This design was run with a modified .lib file in place of the original IHP SG13G2 PDK's. Gate delays, capacitances and power were changed (see the excerpt below), so these are not the results of the original IHP SG13G2. The PDK's .lef, .gds and wire RC files are unchanged.

### config.mk
export PLATFORM = ihp-sg13g2
export DESIGN_NAME = mux_arbiter
export DESIGN_NICKNAME = d
export VERILOG_FILES = /design/src/rtl/mux_arb_pkg.sv /design/src/rtl/mux4_sel.sv /design/src/rtl/mux_arbiter.sv
export SDC_FILE = /design/constraint.sdc
export NUM_CORES = 1
export LEC_CHECK = 0
export ABC_AREA = 1
export BUFFER_PORTS_ARGS = -buffer_cell sg13g2_buf_2
export CAP_MARGIN = 20
export CORE_AREA = 20 20 83 86
export CTS_CLUSTER_DIAMETER = 150
export CTS_CLUSTER_SIZE = 6
export DETAILED_ROUTE_END_ITERATION = 6
export DIE_AREA = 0 0 103 106
export LIB_FILES = /design/modified/sg13g2_stdcell_typ_1p20V_25C.lib
export SYNTH_ARGS = -nofsm -noshare
export SYNTH_HDL_FRONTEND = slang
export SYNTH_HIERARCHICAL = 1
export SYNTH_SLANG_ARGS = --single-unit
### constraint.sdc
create_clock -name clk -period 1.2 [get_ports clk]
set_input_delay 0.06 -clock clk [delete_from_list [all_inputs] [get_ports clk]]
set_output_delay 0.06 -clock clk [all_outputs]
set_load 0.005 [all_outputs]
### src/rtl/mux_arb_pkg.sv
`default_nettype none
// ============================================================================
//  Module   : mux_arb_pkg
//  Purpose  : Shared definitions for the round-robin mux arbiter: requester
//             count, index width, arbiter state type and a one-hot helper.
//  Ports    : none (package)
//  Revision : 1.0 - initial release
// ============================================================================
package mux_arb_pkg;

    // Number of requesters and the width of an index that selects one.
    localparam int NREQ  = 4;
    localparam int IDX_W = 2;

    // Arbiter states: no owner, or exactly one requester owns the output.
    typedef enum logic [0:0] {
        IDLE  = 1'b0,
        GRANT = 1'b1
    } arb_state_t;

    // Expand a requester index into its one-hot request/grant position.
    function automatic logic [NREQ-1:0] idx_to_onehot(input logic [IDX_W-1:0] idx);
        logic [NREQ-1:0] v;
        v      = '0;
        v[idx] = 1'b1;
        return v;
    endfunction

endpackage : mux_arb_pkg
`default_nettype wire

### src/rtl/mux4_sel.sv
`default_nettype none
// ============================================================================
//  Module   : mux4_sel
//  Purpose  : Purely combinational 4:1 data select for the arbiter output.
//  Ports    : sel        - index of the input to pass through
//             a, b, c, d - data inputs 0..3, W bits each
//             y          - selected data, W bits
//  Params   : W - data width
//  Revision : 1.0 - initial release
// ============================================================================
module mux4_sel
    import mux_arb_pkg::*;
#(
    parameter int W = 4
) (
    input  logic [IDX_W-1:0] sel,
    input  logic [W-1:0]     a,
    input  logic [W-1:0]     b,
    input  logic [W-1:0]     c,
    input  logic [W-1:0]     d,
    output logic [W-1:0]     y
);

    always_comb begin
        y = a;
        case (sel)
            2'd0:    y = a;
            2'd1:    y = b;
            2'd2:    y = c;
            2'd3:    y = d;
            default: y = a;
        endcase
    end

endmodule : mux4_sel
`default_nettype wire

### src/rtl/mux_arbiter.sv
`default_nettype none
// ============================================================================
//  Module   : mux_arbiter
//  Purpose  : Four-requester round-robin arbiter that steers the granted
//             requester's data onto a single output. Grants are registered
//             (one cycle after the request); data is passed combinationally.
//  Ports    : clk        - clock, all state changes on the rising edge
//             rst        - synchronous active-high reset
//             req[3:0]   - request per requester
//             a, b, c, d - requester data 0..3, W bits each
//             out_ready  - downstream accepts Out this cycle
//             gnt[3:0]   - one-hot grant, zero while idle
//             sel[1:0]   - index of the granted requester
//             out_valid  - Out carries the granted requester's data
//             Out        - selected data, forced to 0 while idle
//  Params   : W        - data width
//             MAX_HOLD - transfers allowed per grant before forced rotation
//  Macros   : MUX_ARB_TIMEOUT_EN - enables the hold counter and the forced
//             rotation after MAX_HOLD transfers; without it MAX_HOLD is unused
//  Revision : 1.0 - initial release
// ============================================================================
module mux_arbiter
    import mux_arb_pkg::*;
#(
    parameter int W        = 4,
    parameter int MAX_HOLD = 8
) (
    input  logic             clk,
    input  logic             rst,
    input  logic [NREQ-1:0]  req,
    input  logic [W-1:0]     a,
    input  logic [W-1:0]     b,
    input  logic [W-1:0]     c,
    input  logic [W-1:0]     d,
    input  logic             out_ready,
    output logic [NREQ-1:0]  gnt,
    output logic [IDX_W-1:0] sel,
    output logic             out_valid,
    output logic [W-1:0]     Out
);

    // ------------------------------------------------------------------------
    // State
    // ------------------------------------------------------------------------
    arb_state_t       r_state;
    arb_state_t       w_state_nxt;
    logic [IDX_W-1:0] r_sel;
    logic [IDX_W-1:0] w_sel_nxt;
    logic [IDX_W-1:0] r_ptr;
    logic [IDX_W-1:0] w_ptr_nxt;

    // Round-robin search results
    logic [NREQ-1:0]  w_mask;
    logic             w_found;
    logic [IDX_W-1:0] w_win;
    logic             w_take;       // load a new owner at the next edge
    logic             w_hold_hit;   // owner used up its transfer allowance
    logic [W-1:0]     w_mux;

    // ------------------------------------------------------------------------
    // Round-robin search: first set bit of mask, scanning start, start+1, ...
    // modulo NREQ. Scanning from the far end and overwriting leaves the
    // closest match to start as the final answer. Returns {found, index}.
    // ------------------------------------------------------------------------
    function automatic logic [IDX_W:0] rr_search(
        input logic [NREQ-1:0]  mask,
        input logic [IDX_W-1:0] start
    );
        logic [IDX_W-1:0] idx;
        logic [IDX_W:0]   res;
        res = '0;
        for (int k = NREQ - 1; k >= 0; k--) begin
            idx = start + IDX_W'(k);
            if (mask[idx]) begin
                res = {1'b1, idx};
            end
        end
        return res;
    endfunction

    // While granted, the current owner is removed from the candidate set.
    // If the owner has dropped its request its bit is already low, so the
    // same mask serves both re-arbitration and timeout rotation.
    always_comb begin
        w_mask = req;
        if (r_state == GRANT) begin
            w_mask = req & ~idx_to_onehot(r_sel);
        end
    end

    always_comb begin
        {w_found, w_win} = rr_search(w_mask, r_ptr);
    end

    // ------------------------------------------------------------------------
    // Optional hold counter: counts accepted transfers of the current owner.
    // The transfer that brings it to MAX_HOLD ends the owner's turn when any
    // other requester is waiting; with nobody waiting the count restarts.
    // ------------------------------------------------------------------------
`ifdef MUX_ARB_TIMEOUT_EN
    localparam int c_HOLD_W = (MAX_HOLD < 1) ? 1 : $clog2(MAX_HOLD + 1);

    logic [c_HOLD_W-1:0] r_hold;
    logic [c_HOLD_W-1:0] w_hold_inc;
    logic [c_HOLD_W-1:0] w_hold_nxt;
    logic                w_xfer;

    assign w_xfer = (r_state == GRANT) && out_ready;

    always_comb begin
        w_hold_inc = r_hold;
        if (w_xfer && (r_hold < c_HOLD_W'(MAX_HOLD))) begin
            w_hold_inc = r_hold + c_HOLD_W'(1);
        end
    end

    assign w_hold_hit = (r_state == GRANT) && (w_hold_inc >= c_HOLD_W'(MAX_HOLD));

    always_comb begin
        w_hold_nxt = r_hold;
        if (w_take || w_hold_hit) begin
            w_hold_nxt = '0;
        end else if (r_state == GRANT) begin
            w_hold_nxt = w_hold_inc;
        end
    end

    always_ff @(posedge clk) begin
        if (rst) begin
            r_hold <= '0;
        end else begin
            r_hold <= w_hold_nxt;
        end
    end
`else
    // No timeout: a grant ends only when its request drops. MAX_HOLD and
    // out_ready have no effect on the grant in this build.
    logic w_unused_nc;
    assign w_unused_nc = ^{out_ready, 32'(MAX_HOLD)};
    assign w_hold_hit  = 1'b0;
`endif

    // ------------------------------------------------------------------------
    // Next-state logic
    // ------------------------------------------------------------------------
    always_comb begin
        w_state_nxt = r_state;
        w_sel_nxt   = r_sel;
        w_ptr_nxt   = r_ptr;
        w_take      = 1'b0;

        case (r_state)
            IDLE: begin
                if (w_found) begin
                    w_take = 1'b1;
                end
            end
            GRANT: begin
                if (!req[r_sel]) begin
                    // Owner released: hand over without an idle cycle, or
                    // fall back to idle when nobody else is asking.
                    if (w_found) begin
                        w_take = 1'b1;
                    end else begin
                        w_state_nxt = IDLE;
                    end
                end else if (w_hold_hit && w_found) begin
                    // Allowance exhausted with others waiting: rotate.
                    w_take = 1'b1;
                end
            end
            default: begin
                w_state_nxt = IDLE;
            end
        endcase

        if (w_take) begin
            w_state_nxt = GRANT;
            w_sel_nxt   = w_win;
            w_ptr_nxt   = w_win + IDX_W'(1);
        end
    end

    always_ff @(posedge clk) begin
        if (rst) begin
            r_state <= IDLE;
            r_sel   <= '0;
            r_ptr   <= '0;
        end else begin
            r_state <= w_state_nxt;
            r_sel   <= w_sel_nxt;
            r_ptr   <= w_ptr_nxt;
        end
    end

    // ------------------------------------------------------------------------
    // Outputs: grant decode is registered-state only; data is combinational.
    // ------------------------------------------------------------------------
    mux4_sel #(
        .W (W)
    ) u_mux4_sel (
        .sel (r_sel),
        .a   (a),
        .b   (b),
        .c   (c),
        .d   (d),
        .y   (w_mux)
    );

    assign out_valid = (r_state == GRANT);
    assign sel       = r_sel;
    assign gnt       = out_valid ? idx_to_onehot(r_sel) : '0;
    assign Out       = out_valid ? w_mux : '0;

endmodule : mux_arbiter
`default_nettype wire

### ihp-sg13g2_excerpts/config.mk
# Some lines of ihp-sg13g2/config.mk
# A value set with ?= is a default, which the design's own settings replace.
export DONT_USE_CELLS += \
sg13g2_lgcp_1 \
sg13g2_sighold \
sg13g2_slgcp_1 \
sg13g2_dfrbp_2
export IO_PLACER_V ?= Metal2
export IO_PLACER_H ?= Metal3
export MIN_ROUTING_LAYER    ?= Metal2
export MAX_ROUTING_LAYER    ?= Metal5
### ihp-sg13g2_excerpts/tech.lef
# Some lines of ihp-sg13g2/lef/sg13g2_tech.lef
LAYER Metal1
  TYPE ROUTING ;
  DIRECTION HORIZONTAL ;
  PITCH 0.42 ;
  WIDTH 0.16 ;
END Metal1
LAYER Metal2
  TYPE ROUTING ;
  DIRECTION VERTICAL ;
  PITCH 0.48 ;
  WIDTH 0.20 ;
END Metal2
LAYER Metal3
  TYPE ROUTING ;
  DIRECTION HORIZONTAL ;
  PITCH 0.42 ;
  WIDTH 0.20 ;
END Metal3
LAYER Metal4
  TYPE ROUTING ;
  DIRECTION VERTICAL ;
  PITCH 0.48 ;
  WIDTH 0.20 ;
END Metal4
LAYER Metal5
  TYPE ROUTING ;
  DIRECTION HORIZONTAL ;
  PITCH 0.42 ;
  WIDTH 0.20 ;
END Metal5
# Some lines of ihp-sg13g2/lef/sg13g2_stdcell.lef
SITE CoreSite
  CLASS CORE ;
  SIZE 0.48 BY 3.78 ;
END CoreSite
### ihp-sg13g2_excerpts/setRC.tcl
# Some lines of ihp-sg13g2/setRC.tcl
# Resistance in kohm and capacitance in pF, per um of wire. Final timing uses extracted values instead.
set_layer_rc -layer Metal2 -resistance 2.53519E-03 -capacitance 1.69121E-04
set_layer_rc -layer Metal3 -resistance 1.54329E-03 -capacitance 1.82832E-04
set_layer_rc -layer Metal4 -resistance 6.31424E-04 -capacitance 1.66454E-04
set_layer_rc -layer Metal5 -resistance 6.84051E-04 -capacitance 8.57431E-05
set_wire_rc -signal -resistance 2.07259E-03 -capacitance 1.73072E-04
set_wire_rc -clock -resistance 2.48603E-03 -capacitance 1.44812E-04
### ihp-sg13g2_excerpts/modified/cells.lib
/* modified .lib (not the original values) */
/* Excerpt of the modified library that the flow read. Cells: for some kinds of gate, the type with
   the most instances after synthesis (run 1). It also covers part of the worst setup path after
   synthesis (run 1). Delay tables are given for some arcs of that path, cut to the rows and columns
   near its slews and loads. Of an arc's conditions, only those that set its delay on the path are
   kept. Further tables are examples, with their first few index points only. Everything else is
   left out. */
/* /design/modified/sg13g2_stdcell_typ_1p20V_25C.lib (modified) */
library (sg13g2_stdcell_typ_1p20V_25C) {
  delay_model : table_lookup;
  capacitive_load_unit (1,pf);
  leakage_power_unit : "1pW";
  time_unit : "1ns";
  voltage_unit : "1V";
  nom_voltage : 1.2;
  power_lut_template (POWER_7x7ds1) {
    variable_1 : input_transition_time;
    variable_2 : total_output_net_capacitance;
  }
  lu_table_template (TIMING_DELAY_7x7ds1) {
    variable_1 : input_net_transition;
    variable_2 : total_output_net_capacitance;
  }
  power_lut_template (passive_POWER_7x1ds1) {
    variable_1 : input_transition_time;
  }
  cell (sg13g2_a21oi_1) {
    area : 9.072;
    cell_leakage_power : 278.179;
    pin (Y) {
      direction : "output";
      function : "!((A1*A2)+B1)";
      timing () {
        related_pin : "B1";
        timing_sense : negative_unate;
        timing_type : combinational;
        when : "(A1 * !A2)";
        cell_fall (TIMING_DELAY_7x7ds1) {
          index_1 ("0.0186, 0.0966, 0.174");
          index_2 ("0.001, 0.0234");
          values ( \
            "0.017141, 0.0572519", \
            "0.0339173, 0.0928027", \
            "0.0428446, 0.119365" \
          );
        }
      }
    }
    pin (A1) {
      direction : "input";
      capacitance : 0.002381;
    }
    pin (A2) {
      direction : "input";
      capacitance : 0.0024091;
    }
    pin (B1) {
      direction : "input";
      capacitance : 0.00227385;
    }
  }
  cell (sg13g2_buf_16) {
    area : 45.36;
    cell_leakage_power : 2438.29;
    pin (X) {
      direction : "output";
      function : "A";
      timing () {
        related_pin : "A";
        timing_sense : positive_unate;
        timing_type : combinational;
        cell_rise (TIMING_DELAY_7x7ds1) {
          index_1 ("0.0186, 0.0966");
          index_2 ("0.001, 0.3744");
          values ( \
            "0.0660441, 0.153332", \
            "0.11046, 0.199156" \
          );
        }
      }
    }
    pin (A) {
      direction : "input";
      capacitance : 0.0141514;
    }
  }
  cell (sg13g2_dfrbpq_1) {
    area : 48.9888;
    cell_leakage_power : 796.405;
    pin (Q) {
      direction : "output";
      function : "IQ";
      timing () {
        related_pin : "CLK";
        timing_sense : non_unate;
        timing_type : rising_edge;
        cell_rise (TIMING_DELAY_7x7ds1) {
          index_1 ("0.0186, 0.0966");
          index_2 ("0.0234, 0.039");
          values ( \
            "0.252574, 0.301954", \
            "0.29606, 0.345573" \
          );
        }
      }
    }
    pin (CLK) {
      direction : "input";
      capacitance : 0.0025758;
      internal_power () {
        rise_power (passive_POWER_7x1ds1) {
          index_1 ("0.0186, 0.0966, 0.174");
          values ( \
            "0.0127038, 0.0122596, 0.0122899" \
          );
        }
      }
    }
    pin (D) {
      direction : "input";
      capacitance : 0.00132025;
    }
    pin (RESET_B) {
      direction : "input";
      capacitance : 0.00473059;
    }
    ff (IQ,IQN) {
      clear : "RESET_B'";
      clocked_on : "CLK";
      next_state : "D";
    }
  }
  cell (sg13g2_inv_1) {
    area : 5.4432;
    cell_leakage_power : 77.4939;
    pin (Y) {
      direction : "output";
      function : "!(A)";
      internal_power () {
        related_pin : "A";
        rise_power (POWER_7x7ds1) {
          index_1 ("0.0186, 0.0966");
          index_2 ("0.001, 0.0234, 0.039");
          values ( \
            "0.00136653, 0.00175728, 0.0017519", \
            "0.00136613, 0.00153977, 0.00160876" \
          );
        }
      }
    }
    pin (A) {
      direction : "input";
      capacitance : 0.00212191;
    }
  }
  cell (sg13g2_inv_4) {
    area : 10.8864;
    pin (Y) {
      direction : "output";
      function : "!(A)";
      timing () {
        related_pin : "A";
        timing_sense : negative_unate;
        timing_type : combinational;
        cell_fall (TIMING_DELAY_7x7ds1) {
          index_1 ("0.0186, 0.0966");
          index_2 ("0.001, 0.0936");
          values ( \
            "0.0154514, 0.0685086", \
            "0.0303813, 0.111793" \
          );
        }
      }
    }
    pin (A) {
      direction : "input";
      capacitance : 0.00830361;
    }
  }
  cell (sg13g2_nand3_1) {
    area : 9.072;
    cell_leakage_power : 130.777;
    pin (Y) {
      direction : "output";
      function : "!(A*B*C)";
      timing () {
        related_pin : "A";
        timing_sense : negative_unate;
        timing_type : combinational;
        cell_rise (TIMING_DELAY_7x7ds1) {
          index_1 ("0.0186, 0.0966, 0.174");
          index_2 ("0.001, 0.0234");
          values ( \
            "0.022032, 0.076873", \
            "0.042393, 0.113836", \
            "0.0524965, 0.14321" \
          );
        }
      }
      timing () {
        related_pin : "B";
        timing_sense : negative_unate;
        timing_type : combinational;
        cell_fall (TIMING_DELAY_7x7ds1) {
          index_1 ("0.0966, 0.174, 0.3294");
          index_2 ("0.001, 0.0234");
          values ( \
            "0.0681988, 0.191836", \
            "0.0829357, 0.218965", \
            "0.102806, 0.265333" \
          );
        }
      }
      internal_power () {
        related_pin : "C";
        rise_power (POWER_7x7ds1) {
          index_1 ("0.0186, 0.0966");
          index_2 ("0.001, 0.0234, 0.039");
          values ( \
            "0.00305016, 0.00306562, 0.00301424", \
            "0.00277482, 0.00292725, 0.00291973" \
          );
        }
      }
    }
    pin (A) {
      direction : "input";
      capacitance : 0.00227502;
    }
    pin (B) {
      direction : "input";
      capacitance : 0.0023775;
    }
    pin (C) {
      direction : "input";
      capacitance : 0.00235354;
    }
  }
  cell (sg13g2_nor2_1) {
    area : 7.2576;
    cell_leakage_power : 200.675;
    pin (Y) {
      direction : "output";
      function : "!(A+B)";
    }
    pin (A) {
      direction : "input";
      capacitance : 0.00237173;
    }
    pin (B) {
      direction : "input";
      capacitance : 0.00227687;
    }
  }
  cell (sg13g2_nor2_2) {
    area : 10.8864;
    pin (Y) {
      direction : "output";
      function : "!(A+B)";
      timing () {
        related_pin : "A";
        timing_sense : negative_unate;
        timing_type : combinational;
        cell_rise (TIMING_DELAY_7x7ds1) {
          index_1 ("0.0186, 0.0966");
          index_2 ("0.001, 0.0234");
          values ( \
            "0.0413643, 0.111513", \
            "0.0658645, 0.143743" \
          );
        }
      }
    }
    pin (A) {
      direction : "input";
      capacitance : 0.00452659;
    }
    pin (B) {
      direction : "input";
      capacitance : 0.00437137;
    }
  }
  cell (sg13g2_o21ai_1) {
    area : 9.072;
    cell_leakage_power : 172.23;
    pin (Y) {
      direction : "output";
      function : "!((A1+A2)*B1)";
      timing () {
        related_pin : "A2";
        timing_sense : negative_unate;
        timing_type : combinational;
        cell_rise (TIMING_DELAY_7x7ds1) {
          index_1 ("0.0186, 0.0966, 0.174");
          index_2 ("0.001, 0.0234");
          values ( \
            "0.0766138, 0.283437", \
            "0.115146, 0.33011", \
            "0.14219, 0.375701" \
          );
        }
      }
    }
    pin (A1) {
      direction : "input";
      capacitance : 0.00222522;
    }
    pin (A2) {
      direction : "input";
      capacitance : 0.0022048;
    }
    pin (B1) {
      direction : "input";
      capacitance : 0.00211836;
    }
  }
  cell (sg13g2_tiehi) {
    area : 7.2576;
    cell_leakage_power : 113.229;
    pin (L_HI) {
      direction : "output";
      function : "1";
    }
  }
  cell (sg13g2_xnor2_1) {
    area : 14.5152;
    cell_leakage_power : 241.511;
    pin (Y) {
      direction : "output";
      function : "!(A^B)";
      timing () {
        related_pin : "A";
        timing_sense : non_unate;
        timing_type : combinational;
        cell_rise (TIMING_DELAY_7x7ds1) {
          index_1 ("0.0186, 0.0966");
          index_2 ("0.001, 0.0234");
          values ( \
            "0.0397092, 0.136083", \
            "0.0598146, 0.159566" \
          );
        }
      }
    }
    pin (A) {
      direction : "input";
      capacitance : 0.00477852;
    }
    pin (B) {
      direction : "input";
      capacitance : 0.00432506;
    }
  }
}
The following results are with the modified .lib, not the original.
* Cells and area after synthesis (run 1), for the excerpt's cell types *
instances and area
  cell                           count  total area (µm²)
  nand3_1                        36     326.6
  inv_1                          18     98.0
  a21oi_1                        7      63.5
  dfrbpq_1                       5      244.9
  nor2_1                         5      36.3
  inv_4                          3      32.7
  buf_16                         2      90.7
  o21ai_1                        2      18.1
  xnor2_1                        1      14.5
  nor2_2                         1      10.9
  tiehi                          1      7.3
  types not in the excerpt (12)  56     520.7
  all cells                      137    1464.2

* Cell delays on the worst setup path before layout (run 1) *
Ideal clock, no wire load.

start of the path
  path kind = register -> register
  launch clock arrival = 0.0000 ns

arc by arc
  cell      pins      edges         slew at the input (ns)  fanout  output load (pF)  arc delay (ns)  output arrival (ns)
  dfrbpq_1  CLK to Q  rise to rise  0.0000                  9       0.0360            0.2821          0.2821
  nand3_1   B to Y    rise to fall  0.1751                  3       0.0066            0.1170          0.3991
  nand3_1   A to Y    fall to rise  0.0881                  2       0.0072            0.0593          0.4584
  nand2_2   B to Y    rise to fall  0.0477                  2       0.0061            0.0464          0.5048
  nand2_2   A to Y    fall to rise  0.0306                  1       0.0084            0.0298          0.5346
  inv_4     A to Y    rise to fall  0.0321                  3       0.0113            0.0245          0.5591
  nor2_2    A to Y    fall to rise  0.0164                  2       0.0048            0.0524          0.6115
  nand3_1   A to Y    rise to fall  0.0393                  2       0.0064            0.0726          0.6841
  nand2_2   A to Y    fall to rise  0.0687                  3       0.0155            0.0500          0.7341
  inv_4     A to Y    rise to fall  0.0430                  5       0.0112            0.0270          0.7611
  o21ai_1   A2 to Y   fall to rise  0.0180                  1       0.0023            0.0886          0.8497
  a21oi_1   B1 to Y   rise to fall  0.0914                  1       0.0013            0.0336          0.8834

at the end point
  arrival = 0.8834 ns
  data required time = 1.0630 ns
  setup slack = 0.1797 ns

The following results are with the modified .lib, not the original.
==> results of run 1 <==
[what timing repair did]
action | 4_1_cts | 5_1_grt
resized for setup | 4 | 7
endpoints found under the setup margin | 4 | 9
pin swaps | 0 | 0
[worst max-delay path, stage by stage (launching register included)]
cell and delay, ns:
dfrbpq_2 0.25, buf_4 0.15, buf_2 0.14, inv_8 0.04
nand3_1 0.03, nand2_1 0.06, inv_2 0.03, nand2_2 0.03
nand2_1 0.03, inv_1 0.02, buf_2 0.08
[kinds of logic after synthesis]
logic type | count (synthesis)
buf+inv | 34
other cells | 1
xor+xnor | 1
flops | 5
simple gates | 84
compound gates | 12
[how the worst min path moves through the flow]
stage	to	depth (start not counted)	slack, ns	from
floorplan	r_ptr[1]	1	0.11	rst
global placement	r_ptr[1]	2	0.21	rst
detailed placement	r_ptr[1]	2	0.21	rst
CTS	r_ptr[1]	2	0.03	rst
global route	r_ptr[1]	2	0.02	rst
finish	r_ptr[1]	2	0.03	rst
[power by group through the flow]
stage | logic [mW] | registers, mW | clock network (mW)
floorplan | 0.732 | 0.383 | 0
global placement | 0.851 | 0.391 | 0
detailed placement | 0.868 | 0.392 | 0
CTS | 0.880 | 0.388 | 0.116
global route | 1.01 | 0.407 | 0.125
finish | 0.891 | 0.399 | 0.118
[per-layer routing]
layer | vias up | GRT usage, % | share of wire, %
Metal1 | 514 | - | -
Metal2 | 411 | 13.2 | 59
Metal3 | 28 | 5.83 | 38
Metal4 | 0 | 0 | 2.7
Metal5 | - | 0 | 0
[per-stage QoR]
step           area [µm²]  cells  util [%]  setup WS [ns]
2_1_floorplan        1490    141         -          0.180
3_3_place_gp         1700    175      45.0          0.126
3_5_place_dp         1700    175      45.0          0.107
4_1_cts              1750    179      46.3         0.0384
5_1_grt              1770    179      46.9        0.00650
6_report             1770    179      46.9          0.109
[cell type report]
| type | instances | area share (%) |
|---|---|---|
| Timing Repair Buffer | 38 | 19.9 |
| Clock buffer | 4 | 2.36 |
| Tie cell | 5 | 2.05 |
| Multi-Input combinational cell | 97 | 49.1 |
| Sequential cell | 5 | 14.3 |
| Inverter | 30 | 12.3 |
[flip-flops by register name, summed over array words and instances, names as in the netlist]
name	flops
out_valid	1
r_ptr	2
sel	2
[cells in the mapped netlist, types with 2 or more instances]
cell type	number	area [µm²]
nand2_1	30	218
o21ai_1	2	18.1
buf_16	2	90.7
nand3_1	36	327
inv_4	3	32.7
dfrbpq_1	5	245
inv_8	2	36.3
a21oi_2	2	29.0
inv_1	18	98.0
nor2_1	5	36.3
nand2_2	8	87.1
a21oi_1	7	63.5
inv_2	7	50.8
[cell usage in the layout, fill, tap and decap left out, drive strengths merged]
| cell | instances |
|---|---|
| buf | 42 |
| nand2 | 38 |
| nand3 | 36 |
| inv | 30 |
| a21oi | 9 |
| nor2 | 6 |
| tiehi | 5 |
| dfrbpq | 5 |
| o21ai | 2 |
| nor3 | 2 |
| nand4 | 1 |
| xnor2 | 1 |
| nand2b | 1 |
| a22oi | 1 |
==> key figures, run 1 <==
Yosys
  – Avg Inst Size Synth: ~11 µm²
  – Compound-gate portion of the synthesized area: 8.30%
  – Synth Cell Area: 1460 µm²
  – Sequential fraction of the synthesis area: between 10% and 20%
  – Mux share of post-synthesis cell area: 0%
  – Simple-Gate Fraction of Synth Area: 49.8%
  – Cell count after synthesis: approximately 140
  – XOR/XNOR share of the synthesized area: 0.991%
  – Largest family of logic cells by synthesized area: simple AND/OR/NAND/NOR gates
  – Yosys warning count: 4
  – Synth cell types: 23
  – Top_reg_cell synth: dfrbpq_1
  – Flops & latches, synth: 5

Worst setup path
  – RR Startpoint: sel[0]
  – CP Launch Point: sel[0]
  – End of the critical path: Out[0]
  – Crit. End Element: output pin
  – Critical path type: reg -> out
  – Reg2Reg Setup Slack: 0.13 ns
  – Nature of the critical path startpoint: flop
  – Reg2Reg Depth: 11
  – Crit Reg-Reg Endpoint: r_ptr[1]
  – Required @ worst endpoint: around 1.1 ns
  – Data arrival, critical path: 1.03 ns
  – CP max FO: 8

Routing
  – Starting DRT DRC Count: 65
  – Metal4 WL post-DR: between 90 and 100 µm
  – Drt drc: 0
  – DR WL/cell: 18.7 µm
  – Final ANT Viol Nets: 0
  – DRT Metal2 WL: slightly below 2000 µm
  – Wire length after detailed routing: 3350 µm
  – Metal3 WL: 1270 µm
  – Via count: 953
  – First-pass DRT Iterations: 4
  – Drt via density: approximately 5.3

STA
  – Clock Skews: roughly 0.004 ns
  – Max-fanout violation count: 0
  – Fin crit share: approximately 91%
  – Max Fclk: 0.916 GHz
  – RSZ-0062 raised after global routing: false
  – Max-slew headroom: 95.2%
  – Tightest Pin Transition: approximately 0.12 ns
  – Final Hold Vio Count: 0
  – Setup violations, final: 0
  – Final setup TNS: 0 ns
  – Hold slack: roughly 0.026 ns
  – Max Slew Vio Count: 0
  – Final Critical Period: between 1 and 1.5 ns

Floorplanning
  – FP Rows: 16
  – Die H: 106 µm
  – Die W: 103 µm
  – I/O Pins: 34
  – Core area: 3770 µm²
  – Initial Util: between 30% and 40%
  – Total die area: ~11000 µm²
  – Tapcell count: 0

Global routing
  – Largest net degree at the start of global routing: 9
  – Number of global-route vias before repair: just over 900
  – GRT Overall Usage: ~4.5%
  – Total grt overflow: 0
  – First-pass GRT wire length: between 5000 and 6000 µm
  – Antenna violations before repair: 0

Final layout
  – Footprint of the multi-input gates: 869 µm²
  – Register area: between 200 and 300 µm²
  – Ant. Diodes: 0
  – FILL cells: approximately 260
  – Nets: between 200 and 250
  – Area grow syn2layout: 20.8%
  – Share of layout cells above drive strength 1: between 30% and 40%

Clocking
  – Sink Count: 5
  – Htree depth: 1
  – Clock root cell: buf_2
  – Count of hold-fix buffers inserted at cts: 0
  – Post-CTS Setup Bufs: 0
  – Clock Path Buffers: 2
  – CTS tree: built
  – Clock-pin transition on the worst setup and hold timing paths: ~0.05 ns
  – Num CTS Buffers: 3
  – Skew-Pair Late Insertion Delay: roughly 0.17 ns

Power
  – Sequential Power Share: between 20% and 30%
  – Maximum VDD drop: approximately 8.5 mV
  – Combinational power share: roughly 63%
  – Switching share of power: between 30% and 40%
  – Pwr dens: 796 nW/µm²
  – Pleak: 249 nW
  – Clk network pwr share: approximately 8.3%
  – Switching power: 0.561 mW
  – Internal: about 0.85 mW
  – Final Power: around 1.4 mW

Place
  – I/O Buffers: 32
  – DPL Wire Length: approximately 3000 µm
  – Placer Congestion: 0.558

Status
  – Outcome: finished clean

Worst hold path
  – Worst hold path type: in -> reg

Job
  – Max cap viols: 0
No activity file was read; power rests on OpenSTA's default activity.
==> inputs of run 2 (changes only) <==
Settings changed: PLACE_DENSITY from default to 0.61.
The following results are with the modified .lib, not the original.
==> run 2 against run 1 <==
Net effect:
- die area did not move
- count of clock-buffer cells in the layout stayed put
- first-iteration DRC count fell by 57%
- clock power hardly changed
- final area rose by 0.51%
- critical path type unchanged
- largest cell class unchanged
- largest power group unchanged
- highest routed layer unchanged
==> key figures, run 2 (same netlist as run 1, synthesis figures left out) <==
Routing
  – Drt via density: 5.05 (-5.1%)
  – Wire length after detailed routing: 3290 µm (-2.0%)
  – First-pass DRT Iterations: 4 (unchanged)
  – Via count: 904 (-5.1%)
  – Drt drc: 0 (unchanged)
  – Final ANT Viol Nets: 0 (unchanged)
  – DR WL/cell: 18.4 µm (-2.0%)
  – Starting DRT DRC Count: 28 (-57%)

Power
  – Maximum VDD drop: 10.1 mV (+18%)
  – Pleak: 239 nW (-3.8%)
  – Pwr dens: 789 nW/µm² (-0.85%)

Floorplanning
  – Initial Util: 38.8% (unchanged)
  – Total die area: 10900 µm² (unchanged)
  – Core area: 3770 µm² (unchanged)
  – Die H: 106 µm (unchanged)
  – Die W: 103 µm (unchanged)
  – I/O Pins: 34 (unchanged)
  – FP Rows: 16 (unchanged)
  – Tapcell count: 0 (unchanged)

Clocking
  – CTS tree: built
  – Sink Count: 5 (unchanged)
  – Clock-pin transition on the worst setup and hold timing paths: 0.05 ns (about the same)
  – Count of hold-fix buffers inserted at cts: 0 (unchanged)
  – Skew-Pair Late Insertion Delay: 0.17 ns (about the same)
  – Post_cts resized: 3 (-1)
  – Htree depth: 1 (unchanged)
  – Clock root cell: buf_2
  – Post-CTS Setup Bufs: 0 (unchanged)
  – Clock Path Buffers: 2 (unchanged)
  – Num CTS Buffers: 3 (unchanged)

Place
  – I/O Buffers: 32 (unchanged)
  – DPL Wire Length: 2850 µm (-2.6%)
  – Placer Congestion: 0.555 (-0.64%)

STA
  – Final Critical Period: 1.10 ns (+0.00848 ns)
  – Final setup TNS: 0 ns (unchanged)
  – Max Fclk: 0.909 GHz (-0.77%)
  – Tightest Pin Transition: 0.140 ns (+0.0202 ns)
  – Max Slew Vio Count: 0 (unchanged)
  – Clock Skews: 0.00299 ns (-0.000982 ns)
  – Final Hold Vio Count: 0 (unchanged)
  – Setup violations, final: 0 (unchanged)
  – Max-fanout violation count: 0 (unchanged)
  – Max-slew headroom: 94.4% (-0.80 points)
  – Fin crit share: 91.6% (+0.71 points)

Final layout
  – Area grow syn2layout: 21.4%
  – Core Util, Final: 47.1% (+0.24 points)
  – Share of layout cells above drive strength 1: 38.5% (-0.56 points)
  – FILL cells: 278 (+8.6%)
  – Nets: 203 (unchanged)
  – Most frequent cells in the layout: nand3_1, buf_2, nand2_1, inv_1, nand2_2
  – Ant. Diodes: 0 (unchanged)

Worst setup path
  – Nature of the critical path startpoint: flop
  – Crit. End Element: output pin
  – Worst path slowest cell: dfrbpq_2
  – End of the critical path: Out[1]
  – Reg2Reg Setup Slack: 0.11 ns (-0.02 ns)
  – Crit-path cells: buf_1, buf_8, nand3_1, nand2_1, inv_1, nand2_2, nand2_1, inv_1, buf_2
  – Required @ worst endpoint: 1.14 ns (about the same)
  – Largest stage delay on the critical path: 0.26 ns (about the same)
  – RR Startpoint: sel[1]
  – CP max FO: 8 (unchanged)
  – Critical path type: reg -> out
  – Reg2Reg Depth: 12 (+1)
  – Data arrival, critical path: 1.04 ns (about the same)
  – Crit Reg-Reg Endpoint: sel[1]
  – CP Launch Point: sel[1]

Job
  – Max cap viols: 0 (unchanged)

Global routing
  – Antenna violations before repair: 0 (unchanged)
  – First-pass GRT wire length: 5310 µm (-5.3%)
  – Total grt overflow: 0 (unchanged)
  – Number of global-route vias before repair: 905 (-2.1%)
  – Largest net degree at the start of global routing: 9 (unchanged)
  – GRT Overall Usage: 4.33% (-0.15 points)

Worst hold path
  – Worst hold path type: in -> reg
  – Min-Delay Startpoint: rst

Status
  – Outcome: finished clean
[run 2: worst min-delay path by stage]
stage,end,slack (ns),cells after the start
floorplan,r_ptr[1],0.11,1
global placement,r_ptr[1],0.21,2
detailed placement,r_ptr[1],0.21,2
CTS,r_ptr[1],0.03,2
global route,r_ptr[1],0.02,2
finish,r_ptr[1],0.03,2
[run 2: per-stage QoR]
stage	cell area, µm²	hold WS, ns	setup slack (ns)	power (mW)	instances
global placement	1700	0.209	0.126	1.23	175
detailed placement	1700	0.208	0.102	1.26	175
CTS	1750	0.0282	0.0126	1.38	179
finish	1780	0.0260	0.100	1.40	179
global route	1780	0.0223	-0.0160	1.56	179
floorplan	1490	0.110	0.180	1.11	141
[run 2: worst max-delay path, delay by kind of cell (launching register included)]
family | cells | cell delay, ns
DFF | 1 | 0.26
buffers and inverters | 5 | 0.42
and+or+nand+nor | 4 | 0.18
[run 2: power breakdown]
group | total (mW) | internal (mW) | switching [mW]
Clock | 0.119 | 0.0756 | 0.0433
Combinational | 0.886 | 0.424 | 0.462
Sequential | 0.398 | 0.351 | 0.0465
[run 2: final cells by class]
cell class	instances	area (µm²)	area share, %
timing repair buffer	38	359	20.2
inverter	30	218	12.2
clock buffer	4	41.7	2.35
sequential	5	250	14.1
tie	5	36.3	2.04
multi-input combinational	97	873	49.1
[run 2: per-layer routing]
metal   routed length, µm  global-route usage, %  vias up
Metal1                  -                      -      514
Metal2               1990                   12.6      383
Metal3               1280                   5.73        7
Metal4                 19                      0        0
Metal5                  0                      0        -
==> inputs of run 3 (changes only) <==
Settings changed: CELL_PAD_IN_SITES_DETAIL_PLACEMENT from default to 1, CELL_PAD_IN_SITES_GLOBAL_PLACEMENT from default to 1, CORE_AREA 20 20 83 86 to default, CORE_UTILIZATION from default to 36, DIE_AREA 0 0 103 106 to default, PLACE_DENSITY 0.61 to 0.8.
The following results are with the modified .lib, not the original.
==> run 3 against run 2 <==
Net effect:
- combinational power grew 10%
- clock power shrank 4%
- register-to-register slack lost 0.02 ns
- utilization grew 1.3 points
- non-clock buffer count grew 6
- final cell count grew 3.4%
- flip-flop and latch count is the same
- setup slack lost 0.010 ns
- via count grew 7.7%
- critical path type is now reg -> reg
- largest cell class unchanged
==> key figures, run 3 (same netlist as run 1, synthesis figures left out) <==
Floorplanning
  – I/O Pins: 34 (unchanged)
  – Core area: 3830 µm² (+1.5%)
  – Initial Util: 38.2% (-0.59 points)
  – Total die area: 9760 µm² (-11%)
  – Die H: 98.8 µm (-6.8%)
  – Tapcell count: 0 (unchanged)
  – FP Rows: 16 (unchanged)
  – Die W: 98.8 µm (-4.1%)

Final layout
  – Footprint of the multi-input gates: 889 µm² (+1.9%)
  – Register area: 252 µm² (+0.72%)
  – Share of layout cells above drive strength 1: 41.6% (+3.1 points)
  – Final std cells w/o fill: 185 (+3.4%)
  – Most frequent cells in the layout: nand3_1, buf_2, nand2_1, inv_1, nand2_2
  – Ant. Diodes: 0 (unchanged)
  – Most common cell after layout, fill and taps aside: nand3_1
  – Nets: 209 (+3.0%)
  – Core Util, Final: 48.4% (+1.3 points)
  – FILL cells: 339 (+22%)
  – Area grow syn2layout: 26.8%

Place
  – Placer Congestion: 0.512 (-7.7%)
  – DPL Wire Length: 3190 µm (+12%)
  – DP Cell Count: 176 (+0.57%)
  – I/O Buffers: 32 (unchanged)

Worst setup path
  – Reg2Reg Depth: 11 (-1)
  – Data arrival, critical path: 1.15 ns (+0.11 ns)
  – Largest stage delay on the critical path: 0.26 ns (about the same)
  – Worst path slowest cell: dfrbpq_2
  – Nature of the critical path startpoint: flop
  – Reg2Reg Setup Slack: 0.09 ns (-0.02 ns)
  – RR Startpoint: sel[1]
  – Crit-path cells: nand3_1, nand3_1, nand2_2, nand2_2, inv_4, nor2_2, nand3_1, nand2_2, inv_4, o21ai_1, a21oi_1
  – Critical path type: reg -> reg
  – Family with the most delay on the worst path: simple AND/OR/NAND/NOR gates
  – Crit. End Element: flop
  – Crit Reg-Reg Endpoint: sel[1]
  – Worst Path Buf+Inv: 2 (-3)
  – CP max FO: 6 (-2)
  – Required @ worst endpoint: 1.24 ns (+0.10 ns)

Clocking
  – Num CTS Buffers: 3 (unchanged)
  – Count of hold-fix buffers inserted at cts: 0 (unchanged)
  – Htree depth: 1 (unchanged)
  – Skew-Pair Late Insertion Delay: 0.17 ns (about the same)
  – Sink Count: 5 (unchanged)
  – Clock-pin transition on the worst setup and hold timing paths: 0.04 ns (about the same)
  – CTS tree: built
  – Clock Path Buffers: 2 (unchanged)
  – Clock root cell: buf_2

Global routing
  – First-pass GRT wire length: 6030 µm (+14%)
  – Largest net degree at the start of global routing: 9 (unchanged)
  – Antenna violations before repair: 0 (unchanged)
  – Number of global-route vias before repair: 1010 (+12%)
  – GRT Overall Usage: 5.59% (+1.3 points)
  – Total grt overflow: 0 (unchanged)

Worst hold path
  – Hold path depth: 2 (unchanged)
  – Worst hold path type: in -> reg
  – Hold EP: r_ptr[1]
  – Min-Delay Startpoint: rst

Routing
  – Drt drc: 0 (unchanged)
  – Wire length after detailed routing: 3720 µm (+13%)
  – Starting DRT DRC Count: 81 (+190%)
  – DR top layer: Metal4
  – DR WL/cell: 20.1 µm (+9.5%)
  – Metal4 WL post-DR: 18 µm (-5.3%)
  – Via count: 974 (+7.7%)
  – Drt via density: 5.26 (+4.2%)
  – First-pass DRT Iterations: 4 (unchanged)
  – Metal3 WL: 1410 µm (+10%)
  – Final ANT Viol Nets: 0 (unchanged)
  – DRT Metal2 WL: 2290 µm (+15%)

STA
  – Tightest Pin Transition: 0.116 ns (-0.0239 ns)
  – Fin crit share: 92.5% (+0.87 points)
  – Max Slew Vio Count: 0 (unchanged)
  – Max-fanout violation count: 0 (unchanged)
  – Hold slack: 0.0460 ns (+0.0201 ns)
  – Clock Skews: 0.00304 ns (+0.0000442 ns)
  – Final Critical Period: 1.11 ns (+0.0105 ns)
  – Final Hold Vio Count: 0 (unchanged)
  – Max Fclk: 0.901 GHz (-0.94%)
  – Max-slew headroom: 95.4% (+0.95 points)
  – Setup violations, final: 0 (unchanged)

Power
  – Pleak: 204 nW (-15%)
  – Maximum VDD drop: 5.20 mV (-48%)
  – Clk network pwr share: 7.6% (-0.9 points)
  – Final Power: 1.50 mW (+6.7%)
  – Switching share of power: 40.6% (+1.3 points)
  – Sequential Power Share: 27.0% (-1.4 points)
  – Pwr dens: 807 nW/µm² (+2.2%)
  – Internal: 0.890 mW (+4.5%)
  – Switching power: 0.607 mW (+10%)
  – Combinational power share: 65.3% (+2.1 points)

Status
  – Outcome: finished clean

Job
  – Max cap viols: 0 (unchanged)
run 3: per-layer routing:
| layer | vias to the layer above | track usage, % |
|---|---|---|
| Metal1 | 532 | - |
| Metal2 | 432 | 15.6 |
| Metal3 | 10 | 7.78 |
| Metal4 | 0 | 0 |
| Metal5 | - | 0 |
run 3: worst register-to-register path, stage delays in order (launching register included):
cell and delay, ns:
dfrbpq_2 0.26, nand3_1 0.12, nand3_1 0.07, nand2_2 0.05
nand2_2 0.03, inv_4 0.03, nor2_2 0.06, nand3_1 0.11
nand2_2 0.07, inv_4 0.04, o21ai_1 0.12, a21oi_1 0.04
run 3: layout make-up:
class	count	share of cell area [%]
Multi-Input combinational cell	97	47.9
Inverter	30	11.9
Sequential cell	5	13.6
Clock buffer	4	2.25
Tie cell	5	1.96
Timing Repair Buffer	44	22.4
run 3: how the worst max path moves through the flow:
stage / end / cells after the start / slack [ns] / startpoint
detailed placement: sel[1] / 12 / 0.07 / sel[0]
CTS: Out[2] / 9 / 0.03 / sel[0]
global route: Out[2] / 10 / -0.004 / sel[1]
finish: sel[1] / 11 / 0.09 / sel[1]
global placement: sel[1] / 12 / 0.09 / sel[0]
floorplan: sel[1] / 11 / 0.18 / sel[1]
run 3: metrics by stage:
step                      setup slack [ns]   TNS, ns  cell area, µm²
after floorplan                      0.180         0            1490
after detailed placement            0.0656         0            1710
after CTS                           0.0258         0            1750
after global placement              0.0923         0            1710
after global routing              -0.00364  -0.00601            1860
final                               0.0899         0            1860
run 3: power by group through the flow:
stage	Combinational [mW]	Sequential (mW)	Clock, mW
final	0.978	0.405	0.114
after global routing	1.12	0.413	0.125
after CTS	0.908	0.391	0.116
after detailed placement	0.895	0.393	0
after global placement	0.854	0.391	0
after floorplan	0.732	0.383	0
run 3: repair_timing:
item	4_1_cts	5_1_grt
endpoints found under the setup margin	4	9
pin swaps	0	7
setup buffers	0	6
resized for setup	4	16
